--- config.mk ---
export PLATFORM = asap7
export DESIGN_NAME = serial_add_sub
export DESIGN_NICKNAME = d
export VERILOG_FILES = /design/src/rtl/serial_add_sub.sv
export SDC_FILE = /design/constraint.sdc
export NUM_CORES = 1
export LEC_CHECK = 0
export BUFFER_PORTS_ARGS = -buffer_cell BUFx3_ASAP7_75t_R
export CAP_MARGIN = 20
export CELL_PAD_IN_SITES_DETAIL_PLACEMENT = 0
export CELL_PAD_IN_SITES_GLOBAL_PLACEMENT = 1
export CORE_AREA = 1 1 10 10.2
export CORNER = BC
export CTS_BUF_LIST = BUFx4_ASAP7_75t_R
export DETAILED_ROUTE_END_ITERATION = 8
export DIE_AREA = 0 0 11 11.2
export PLACE_DENSITY_LB_ADDON = 0.12
export SLEW_MARGIN = 40
export SYNTH_ARGS = -nofsm -noshare
export SYNTH_HDL_FRONTEND = slang
export SYNTH_SLANG_ARGS = --single-unit
--- constraint.sdc ---
# times in ps, capacitances in fF
create_clock -name clk -period 410 [get_ports clk]
set_input_delay 82 -clock clk [delete_from_list [all_inputs] [get_ports clk]]
set_output_delay 82 -clock clk [all_outputs]
set_load 0.5 [all_outputs]
--- src/rtl/serial_add_sub.sv ---
// rtl/serial_add_sub.sv - bit-serial add/subtract using one full adder reused LSB-first
module serial_add_sub #(
  parameter int WIDTH = 8
) (
  input  logic             clk,
  input  logic             reset,
  input  logic             start,
  input  logic             mode,
  input  logic [WIDTH-1:0] a,
  input  logic [WIDTH-1:0] b,
  output logic             busy,
  output logic             done,
  output logic [WIDTH:0]   result,
  output logic             overflow
);

  localparam int CW = (WIDTH > 2) ? $clog2(WIDTH) : 1;
  localparam logic [CW-1:0] LAST = CW'(WIDTH - 1);

  typedef enum logic [1:0] {
    S_IDLE,
    S_RUN,
    S_DONE
  } state_t;

  state_t            state_q, state_d;
  logic [WIDTH-1:0]  a_q, a_d;
  logic [WIDTH-1:0]  b_q, b_d;
  logic [WIDTH-1:0]  sum_q, sum_d;
  logic [WIDTH:0]    result_q, result_d;
  logic              overflow_q, overflow_d;
  logic              carry_q, carry_d;
  logic [CW-1:0]     cnt_q, cnt_d;

  logic fa_a, fa_b, fa_s, fa_c;

  // Operands shift right each RUN cycle so the adder always sees the current bit at [0].
  always_comb begin
    fa_a = a_q[0];
    fa_b = b_q[0];
    fa_s = fa_a ^ fa_b ^ carry_q;
    fa_c = (fa_a & fa_b) | (carry_q & (fa_a ^ fa_b));
  end

  always_comb begin
    state_d    = state_q;
    a_d        = a_q;
    b_d        = b_q;
    sum_d      = sum_q;
    result_d   = result_q;
    overflow_d = overflow_q;
    carry_d    = carry_q;
    cnt_d      = cnt_q;

    case (state_q)
      S_IDLE, S_DONE: begin
        if (start) begin
          // Subtraction is a + ~b + 1: invert b here and seed the carry with mode.
          a_d     = a;
          b_d     = b ^ {WIDTH{mode}};
          carry_d = mode;
          cnt_d   = '0;
          state_d = S_RUN;
        end else if (state_q == S_DONE) begin
          state_d = S_IDLE;
        end
      end
      S_RUN: begin
        a_d     = a_q >> 1;
        b_d     = b_q >> 1;
        sum_d   = {fa_s, sum_q[WIDTH-1:1]};
        carry_d = fa_c;
        cnt_d   = cnt_q + CW'(1);
        if (cnt_q == LAST) begin
          // carry_q here is the carry into the MSB, fa_c the carry out of it.
          result_d   = {fa_c, fa_s, sum_q[WIDTH-1:1]};
          overflow_d = carry_q ^ fa_c;
          cnt_d      = '0;
          state_d    = S_DONE;
        end
      end
      default: state_d = S_IDLE;
    endcase
  end

  always_ff @(posedge clk) begin
    if (reset) begin
      state_q    <= S_IDLE;
      a_q        <= '0;
      b_q        <= '0;
      sum_q      <= '0;
      result_q   <= '0;
      overflow_q <= 1'b0;
      carry_q    <= 1'b0;
      cnt_q      <= '0;
    end else begin
      state_q    <= state_d;
      a_q        <= a_d;
      b_q        <= b_d;
      sum_q      <= sum_d;
      result_q   <= result_d;
      overflow_q <= overflow_d;
      carry_q    <= carry_d;
      cnt_q      <= cnt_d;
    end
  end

  assign busy     = (state_q == S_RUN);
  assign done     = (state_q == S_DONE);
  assign result   = result_q;
  assign overflow = overflow_q;

endmodule

==> metrics.md, run 1 <==
| Metric | Value |
|---|---|
| First-pass GRT wire length | `865 um` |
| Hold_ws | `40.1 ps` |
| WS Path Type | `reg -> out` |
| Adder-Cell Fraction of Synth Area | `0.718%` |
| Pwr Density | `about 9200 mW/mm^2` |
| Startpoint types | `flip-flop` |
| Simple-Gate Fraction of Synth Area | `9.43%` |
| Worst Path Required | `~330 ps` |
| Post-CTS Setup Inserts | `0` |
| Main combinational cell family by area after synthesis | `compound AO/OA/AOI/OAI gates` |
| DR iter-0 viols | `58` |
| # port buffers | `31` |
| Nets@finish | `between 200 and 250` |
| Leakage | `~19 nW` |
| Worst-case clock buffer depth | `2` |
| Slew headroom | `51.8%` |
| Core area | `79.9 sq um` |
| Placed cell area | `about 32 sq um` |
| Post-CTS Hold Buffers | `0` |
| Clk slew on worst S/H paths | `~19 ps` |
| Status | `finished, final reports clean` |
| Pwr Total | `between 200 and 300 uW` |
| Clk_skew | `approximately 2.9 ps` |
| Post-synthesis sequential area ratio | `about two fifths` |
| I/O pin cnt | `32` |
| CTS buffer count | `5` |
| Total gr overflow | `0` |
| CP arrival | `220 ps` |
| #FFs+latches synth | `39` |
| Proportion of layout cells with a drive suffix above 1 | `a little over two fifths` |
| Cells after Synth | `between 200 and 250` |
| Complex-gate fraction of the synthesized area | `33.5%` |
| Clock root buffer master | `BUFx4` |
| Clock Latency Late Sink | `roughly 42 ps` |
| Min Tclk post-route | `302 ps` |
| Syn_nets | `~230` |
| Least-Margin Pin Slew | `~150 ps` |
| # resized after CTS | `0` |
| Area of the multi-input gates | `between 10 and 15 sq um` |
| Initial Utilization | `between 30% and 40%` |
| Vias per cell | `a little under 7` |
| Reg2reg start | `state_q[1]$_SDFFE_PP0P_` |
| ANT cells | `0` |
| Crit-path max cell delay | `40 ps` |
| Tcrit/Tclk final | `73.7%` |
| FF-to-FF path depth | `4` |
| Post-Layout Inst Area | `~32 sq um` |
| Filler cells | `roughly 380` |
| Post-Syn Area | `approximately 28 sq um` |
| Setup violators final | `0` |
| Hold Vio Cnt, Final | `0` |
| Routability cong. | `about 0.51` |
| CP endpoint kind | `output port` |
| Layout overhead on the synthesized area | `13.6%` |
| Chip height | `approximately 11 um` |
| Syn. warnings | `1` |
| Hold path depth | `1` |
| Gr usage total | `around 5.4%` |
| Slowest cell on crit path | `INVx2` |
| Hold Crit Class | `reg -> reg` |
| Die width | `between 10 and 15 um` |
| Total negative slack | `0 ps` |
| Critical path's most frequent cell | `BUFx3` |
| Flop2flop setup slack | `around 150 ps` |
| Max-slew violation count | `0` |
| Cell family with most CP delay | `buffers and inverters` |
| Placed wire-length estimate | `about 360 um` |
| Netlist cell types | `25` |
| H-tree Lvls | `2` |
| Area of the die | `between 100 and 150 sq um` |
| WL/cell | `~1.8 um` |
| Via count | `between 1500 and 2000` |
| Leading cell types in the layout, fill and taps excluded | `DFFHQNx1 (39), INVx1 (33), BUFx3 (33)` |
| CP bufs+invs | `4` |
| Fmax | `3.31 GHz` |
| Post-synthesis xor/xnor area fraction | `under 10%` |
| Max-Cap Viols | `0` |
| VDD IR max | `approximately 1600 uV` |
| Mapped Avg Cell Area | `0.139 sq um` |
| CP Max Fanout | `30` |
| CTS sink cnt | `39` |
| Min-Delay Endpoint | `sum_q[4]$_SDFFE_PP0P_` |
| RR Endpoint | `result[5]$_SDFFE_PP0P_` |
| TritonCTS clock tree | `done` |
| Storage cell area | `11.4 sq um` |
| Commonest non-fill, non-tap cell in the layout | `DFFHQNx1` |
| Vias in the first global route | `roughly 1800` |
| HP Start | `sum_q[4]$_SDFFE_PP0P_` |
| Routed Antenna Nets | `0` |
| Site row count | `33` |
| Residual DRC count | `0` |
| Routed wire length | `around 530 um` |
| Final core utilization | `about two fifths` |
| Largest net degree at the start of global routing | `32` |
| Critical Path, Cell by Cell | `BUFx3, INVx2, NAND2x2, INVx1, BUFx3` |
| First-pass detailed-route iteration total | `2` |
| RSZ-0062 raised after global routing | `false` |
## state kept, by name (all words and copies together), names as in the netlist
signal and count:
cnt_q 3, state_q 2, carry_q 1, a_q 8, result 9, overflow 1, b_q 8, sum_q 7
## power by group
group / switching (mW) / total (mW) / leakage (nW) / internal [mW]
sequential: 0.00380 / 0.157 / 6.37 / 0.153
clock: 0.0504 / 0.0878 / 0.554 / 0.0374
combinational: 0.0251 / 0.0522 / 12.1 / 0.0270
total: 0.0794 / 0.297 / 19.1 / 0.218
## area by class of cell
cell class,instances,share of cell area [%]
Timing Repair Buffer,33,8.94
Tap cell,66,5.96
Clock buffer,6,1.90
Clock inverter,2,0.451
Sequential cell,39,35.2
Multi-Input combinational cell,110,42.9
Inverter,34,4.65
## Yosys cell counts (all sizes together)
| master | count | area, sq um |
|---|---|---|
| AO32 | 15 | 1.75 |
| OR3 | 1 | 0.0875 |
| DFFHQN | 39 | 11.4 |
| INV | 34 | 1.50 |
| AOI211 | 10 | 1.75 |
| XOR2 | 8 | 1.28 |
| AOI21 | 1 | 0.117 |
| FA | 1 | 0.204 |
| AOI221 | 7 | 1.43 |
| XNOR2 | 1 | 0.160 |
| OR5 | 1 | 0.117 |
| AND4 | 5 | 0.510 |
| BUF | 21 | 1.71 |
| NAND2 | 2 | 0.233 |
| NOR2 | 3 | 0.262 |
| AND2 | 3 | 0.262 |
| NOR3 | 1 | 0.160 |
| OA211 | 19 | 2.22 |
| OA21 | 18 | 1.84 |
| OA31 | 2 | 0.437 |
| AND3 | 12 | 1.05 |
## how the worst max path moves through the flow
stage	cells past startpoint	endpoint	slack, ps	from
after CTS	5	busy	113	state_q[0]$_SDFFE_PP0P_
after detailed placement	3	busy	160	state_q[1]$_SDFFE_PP0P_
after global routing	5	busy	97	state_q[0]$_SDFFE_PP0P_
after global placement	5	busy	162	state_q[0]$_SDFFE_PP0P_
final	5	busy	108	state_q[0]$_SDFFE_PP0P_
after floorplan	5	busy	225	state_q[0]$_SDFFE_PP0P_
## per-layer routing
metal  wire length [um]  global-route usage (%)  vias to the layer above
M4                   47                    2.24                       24
M5                   20                    1.99                        0
M1                    -                       -                      766
M6                    0                       0                        0
M3                  240                    9.90                      123
M7                    0                       0                        -
M2                  222                    12.4                     1057
## per-stage QoR
step	setup WS, ps	instances
finish	108	290
global route	97.2	290
CTS	113	290
detailed placement	160	282
global placement	162	282
floorplan	225	204
## cells by family (layout without fill, tap and decap cells)
kind of cell | after synthesis | count (layout)
AOI/OAI and AO/OA | 72 | 72
buffers and inverters | 55 | 75
DFF | 39 | 39
and+or+nand+nor | 28 | 28
xor gates and xnor gates | 9 | 9
adders and majority gates | 1 | 1
No activity file was read; power rests on OpenSTA's default activity.
==> inputs of run 2 (changes only) <==
==> constraint.sdc (replaced) <==
# times in ps, capacitances in fF
create_clock -name clk -period 290 [get_ports clk]
set_input_delay 58 -clock clk [delete_from_list [all_inputs] [get_ports clk]]
set_output_delay 58 -clock clk [all_outputs]
set_load 0.5 [all_outputs]
==> run 2 against run 1 <==
Cell count increased by 0.34%. Clock skew decreased by 0.22 ps. Register-to-register slack got worse by 65 ps. Sequential cell count unchanged. Worst hold slack got worse by 2.4 ps. First-iteration DRC count increased by 17%. Wire length decreased by 0.56%. Global-route usage increased by 0.082 points. Combinational power increased by 38%. Sequential power increased by 43%. Clock-buffer cell count unchanged. Die area unchanged. Critical endpoint unchanged.
==> metrics.md, run 2 (synthesis gave the netlist of run 1 again) <==
| Metric | Value |
|---|---|
| Status | `finished, final reports clean` |
| # resized after CTS | `0` |
| Setup violators final | `0` |
| I/O pin cnt | `32` |
| M3 Track Usage GR | `10.6%` |
| CTS buffer count | `5` |
| Clock root buffer master | `BUFx4` |
| DR iter-0 viols | `68` |
| Core area | `79.9 sq um` |
| M2 usage | `between 10 and 15%` |
| Vias per cell | `slightly below 7` |
| Vias in the first global route | `slightly below 2000` |
| Hold Crit Class | `in -> reg` |
| Least-Margin Pin Slew | `around 110 ps` |
| Max-Cap Viols | `0` |
| Startpoint types | `flip-flop` |
| Max FFs per register | `9` |
| Tcrit/Tclk final | `83.9%` |
| Clock Latency Late Sink | `42 ps` |
| Placed wire-length estimate | `around 350 um` |
| Chip height | `11.2 um` |
| First-pass detailed-route iteration total | `4` |
| CTS sink cnt | `39` |
| Die width | `11 um` |
| Layout overhead on the synthesized area | `13.9%` |
| ANT cells | `0` |
| Via count | `between 1500 and 2000` |
| CP Max Fanout | `17` |
| Fmax | `4.11 GHz` |
| Post-CTS Hold Buffers | `0` |
| Commonest non-fill, non-tap cell in the layout | `DFFHQNx1` |
| Initial Utilization | `roughly 36%` |
| Crit-path max cell delay | `a little under 80 ps` |
| Residual DRC count | `0` |
| Leakage | `about 19 nW` |
| # port buffers | `31` |
| RSZ-0062 raised after global routing | `false` |
| Slowest cell on crit path | `DFFHQNx1` |
| Min Tclk post-route | `~240 ps` |
| Pwr Density | `12900 mW/mm^2` |
| Clk_skew | `roughly 2.7 ps` |
| Post-CTS Setup Inserts | `0` |
| Cell family with most CP delay | `flip-flops` |
| Routed wire length | `roughly 530 um` |
| Placed cell area | `31.6 sq um` |
| Worst-case clock buffer depth | `2` |
| Site row count | `33` |
| M4 GRT Util | `2.14%` |
| Routed Antenna Nets | `0` |
| VDD IR max | `2400 uV` |
| Storage cell area | `approximately 11 sq um` |
| Total gr overflow | `0` |
| WL/cell | `1.81 um` |
| Routability cong. | `~0.5` |
| Nets@finish | `roughly 250` |
| Slew headroom | `66.4%` |
| CP arrival | `~190 ps` |
| TritonCTS clock tree | `done` |
| Max-slew violation count | `0` |
| Leading cell types in the layout, fill and taps excluded | `DFFHQNx1 (39), BUFx3 (34), INVx1 (33)` |
| First-pass GRT wire length | `approximately 900 um` |
| Worst Path Required | `232 ps` |
| GR peak layer | `M2` |
| Hold Vio Cnt, Final | `0` |
| Area of the multi-input gates | `~14 sq um` |
| Clk slew on worst S/H paths | `approximately 18 ps` |
| CP bufs+invs | `3` |
| Filler cells | `405` |
| Post-Layout Inst Area | `32.4 sq um` |
| Total negative slack | `0 ps` |
| Proportion of layout cells with a drive suffix above 1 | `~42%` |
| CP endpoint kind | `output port` |
| WS Path Type | `reg -> out` |
| Gr usage total | `under 10%` |
| H-tree Lvls | `2` |
| Area of the die | `123 sq um` |
| Critical Path, Cell by Cell | `INVx2, NAND2x2, INVx1, BUFx3` |
| Largest net degree at the start of global routing | `31` |
==> run 2: cell count changes in the layout (fill, tap and decap cells not counted) <==
cell,delta
INVx3,+2
INVx4,-1
BUFx3,+1
INVx2,-1
==> run 2: layer usage <==
layer  up-vias  wire length [um]
M2        1063               215
M4          24                48
M6           0                 0
M3         116               243
M7           -                 0
M5           0                20
M1         768                 -
==> run 2: final timing paths <==
path,from,end,slack [ps],cells past startpoint
hold reg to reg,sum_q[4]$_SDFFE_PP0P_,sum_q[4]$_SDFFE_PP0P_,40,1
setup / recovery,state_q[0]$_SDFFE_PP0P_,busy,47,4
hold / removal,reset,state_q[0]$_SDFFE_PP0P_,38,2
setup reg to reg,state_q[0]$_SDFFE_PP0P_,carry_q$_SDFFE_PP0P_,84,3
==> run 2: power breakdown <==
part,switching (mW),total [mW],internal [mW]
clock,0.0687,0.122,0.0531
sequential,0.00749,0.225,0.217
combinational,0.0334,0.0722,0.0387
==> run 2: stage by stage <==
stage | std cells | worst slack, ps | power (mW) | util (%) | hold WS (ps)
2_1_floorplan | 204 | 129 | 0.293 | - | 38.4
3_3_place_gp | 283 | 85.8 | 0.303 | 39.6 | 39.5
3_5_place_dp | 283 | 84.0 | 0.304 | 39.6 | 39.7
4_1_cts | 291 | 46.8 | 0.422 | 40.6 | 36.1
5_1_grt | 291 | 39.9 | 0.432 | 40.6 | 37.4
6_report | 291 | 46.8 | 0.419 | 40.6 | 37.7
==> run 2: layout make-up <==
class | instances | area share, %
repair buffers | 34 | 9.18
inverters | 34 | 4.64
multi-input cells | 110 | 42.8
well taps | 66 | 5.94
flip-flops and latches | 39 | 35.1
clock inverters | 2 | 0.450
clock buffers | 6 | 1.89
==> run 2: worst register-to-register path: stages (launching register included) <==
cell      delay [ps]
DFFHQNx1          74
NAND2x1           72
OA211x2           34
OA31x2            19
==> inputs of run 3 (changes only) <==
==> constraint.sdc (replaced) <==
# times in ps, capacitances in fF
create_clock -name clk -period 210 [get_ports clk]
set_input_delay 42 -clock clk [delete_from_list [all_inputs] [get_ports clk]]
set_output_delay 42 -clock clk [all_outputs]
set_load 0.5 [all_outputs]
==> run 3 against run 2 <==
Via count grew 2.1%. Non-clock buffer count up 10. Clock-buffer cell count is 1 lower. Clock power rose by 39%. Setup slack got worse by 37 ps. Register-to-register slack worse by 50 ps. Global-route usage up 0.30 points. Utilization rose by 1.1 points. Worst hold slack lost 15 ps. Critical endpoint is now done. Largest cell class unchanged. Highest routed layer unchanged.
==> metrics.md, run 3 (synthesis gave the netlist of run 1 again) <==
| Metric | Value |
|---|---|
| Worst Path Required | `around 170 ps` |
| # port buffers | `31` |
| WL/cell | `1.88 um` |
| Nets@finish | `approximately 260` |
| I/O pin cnt | `32` |
| Worst-case clock buffer depth | `2` |
| Die width | `11 um` |
| CTS sink cnt | `39` |
| Area of the die | `123 sq um` |
| Commonest non-fill, non-tap cell in the layout | `BUFx3` |
| Site row count | `33` |
| Pwr Density | `between 15000 and 20000 mW/mm^2` |
| Clock Latency Late Sink | `~42 ps` |
| Clk slew on worst S/H paths | `around 19 ps` |
| Largest net degree at the start of global routing | `22` |
| Flop2flop setup slack | `around 34 ps` |
| Proportion of layout cells with a drive suffix above 1 | `approximately 45%` |
| Worst Setup EP | `done` |
| Leading cell types in the layout, fill and taps excluded | `BUFx3 (44), DFFHQNx1 (39), INVx1 (33)` |
| DR iter-0 viols | `60` |
| Final non-filler cell total | `301` |
| Via count | `about 2000` |
| CP endpoint kind | `output port` |
| Gr usage total | `about 5.8%` |
| CP Max Fanout | `21` |
| Initial Utilization | `35.6%` |
| Routed Antenna Nets | `0` |
| TritonCTS clock tree | `done` |
| VDD IR max | `between 3000 and 4000 uV` |
| Clock root buffer master | `BUFx4` |
| Post-CTS Hold Buffers | `0` |
| Filler cells | `between 300 and 400` |
| CP arrival | `159 ps` |
| FF-to-FF path depth | `3` |
| Clk_skew | `2.23 ps` |
| RSZ-0062 raised after global routing | `false` |
| Chip height | `roughly 11 um` |
| Placed wire-length estimate | `about 390 um` |
| Fmax | `4.99 GHz` |
| ANT cells | `0` |
| Core area | `79.9 sq um` |
| Slew headroom | `a little over two thirds` |
| Startpoint types | `flip-flop` |
| Layout overhead on the synthesized area | `16.9%` |
| Min Tclk post-route | `approximately 200 ps` |
| Setup violators final | `0` |
| Total negative slack | `0 ps` |
| Hold Vio Cnt, Final | `0` |
| Hold Crit Class | `in -> reg` |
| Leakage | `20.1 nW` |
| Routability cong. | `~0.52` |
| Total gr overflow | `0` |
| Post-Place Worst Slack | `41.0 ps` |
| WS Path Type | `reg -> out` |
| Reg2reg start | `state_q[0]$_SDFFE_PP0P_` |
| Residual DRC count | `0` |
| H-tree Lvls | `2` |
| Max-slew violation count | `0` |
| Max-Cap Viols | `0` |
| First-pass detailed-route iteration total | `3` |
| Final WS setup | `between 9 and 10 ps` |
| Vias in the first global route | `1910` |
| CTS buffer count | `5` |
| Status | `finished, final reports clean` |
| Routed wire length | `roughly 570 um` |
| Cells after DPL | `289` |
| First-pass GRT wire length | `917 um` |
| Max FFs per register | `9` |
| Vias per cell | `between 6 and 7` |
| CP Launch Point | `state_q[1]$_SDFFE_PP0P_` |
| RR Endpoint | `result[5]$_SDFFE_PP0P_` |
| Least-Margin Pin Slew | `95.0 ps` |
| Tcrit/Tclk final | `about 95%` |
[run 3: layer usage]
metal  GRT usage [%]  routed length (um)
M5              2.06                  21
M4              1.92                  44
M7                 0                   0
M2              13.7                 234
M3              10.7                 265
M6                 0                   0
[run 3: report_power, final]
part / leakage [nW] / switching, mW / total, mW / internal (mW)
registers: 6.37 / 0.00800 / 0.307 / 0.299
clock network: 0.544 / 0.104 / 0.169 / 0.0653
logic: 13.2 / 0.0505 / 0.108 / 0.0576
[run 3: stage by stage]
stage          total power, mW  hold WS, ps  utilization (%)  instance area (sq um)
6_report                 0.585         22.7             41.6                   33.3
5_1_grt                  0.600         22.7             41.6                   33.3
4_1_cts                  0.583         22.6             41.2                   32.9
3_5_place_dp             0.422         40.0             40.3                   32.2
3_3_place_gp             0.421         39.7             40.3                   32.2
2_1_floorplan            0.405         38.4                -                   28.4
[run 3: worst max-delay path, cell delays in order (launching register included)]
cell,delay [ps]
DFFHQNx1,45
INVx1,10
BUFx3,25
AND2x2,22
BUFx3,12
[run 3: worst min-delay path by stage]
stage | to | from | depth (start not counted)
after floorplan | sum_q[7]$_SDFFE_PP0P_ | sum_q[7]$_SDFFE_PP0P_ | 1
after global placement | sum_q[4]$_SDFFE_PP0P_ | sum_q[4]$_SDFFE_PP0P_ | 1
after detailed placement | sum_q[1]$_SDFFE_PP0P_ | sum_q[1]$_SDFFE_PP0P_ | 1
after CTS | a_q[7]$_SDFFE_PP0P_ | a[7] | 3
after global routing | a_q[7]$_SDFFE_PP0P_ | a[7] | 3
final | a_q[7]$_SDFFE_PP0P_ | a[7] | 3
[run 3: cell type report]
| cell class | instances | area [sq um] | share of cell area (%) |
|---|---|---|---|
| Multi-Input combinational cell | 110 | 13.9 | 41.7 |
| Tap cell | 66 | 1.92 | 5.79 |
| Timing Repair Buffer | 44 | 3.85 | 11.6 |
| Sequential cell | 39 | 11.4 | 34.2 |
| Clock buffer | 5 | 0.510 | 1.53 |
| Clock inverter | 3 | 0.233 | 0.701 |
| Inverter | 34 | 1.50 | 4.52 |
[run 3: timing repair]
action	in CTS	in global routing
setup buffers	0	4
endpoints found under the setup margin	0	1
resized for setup	0	0
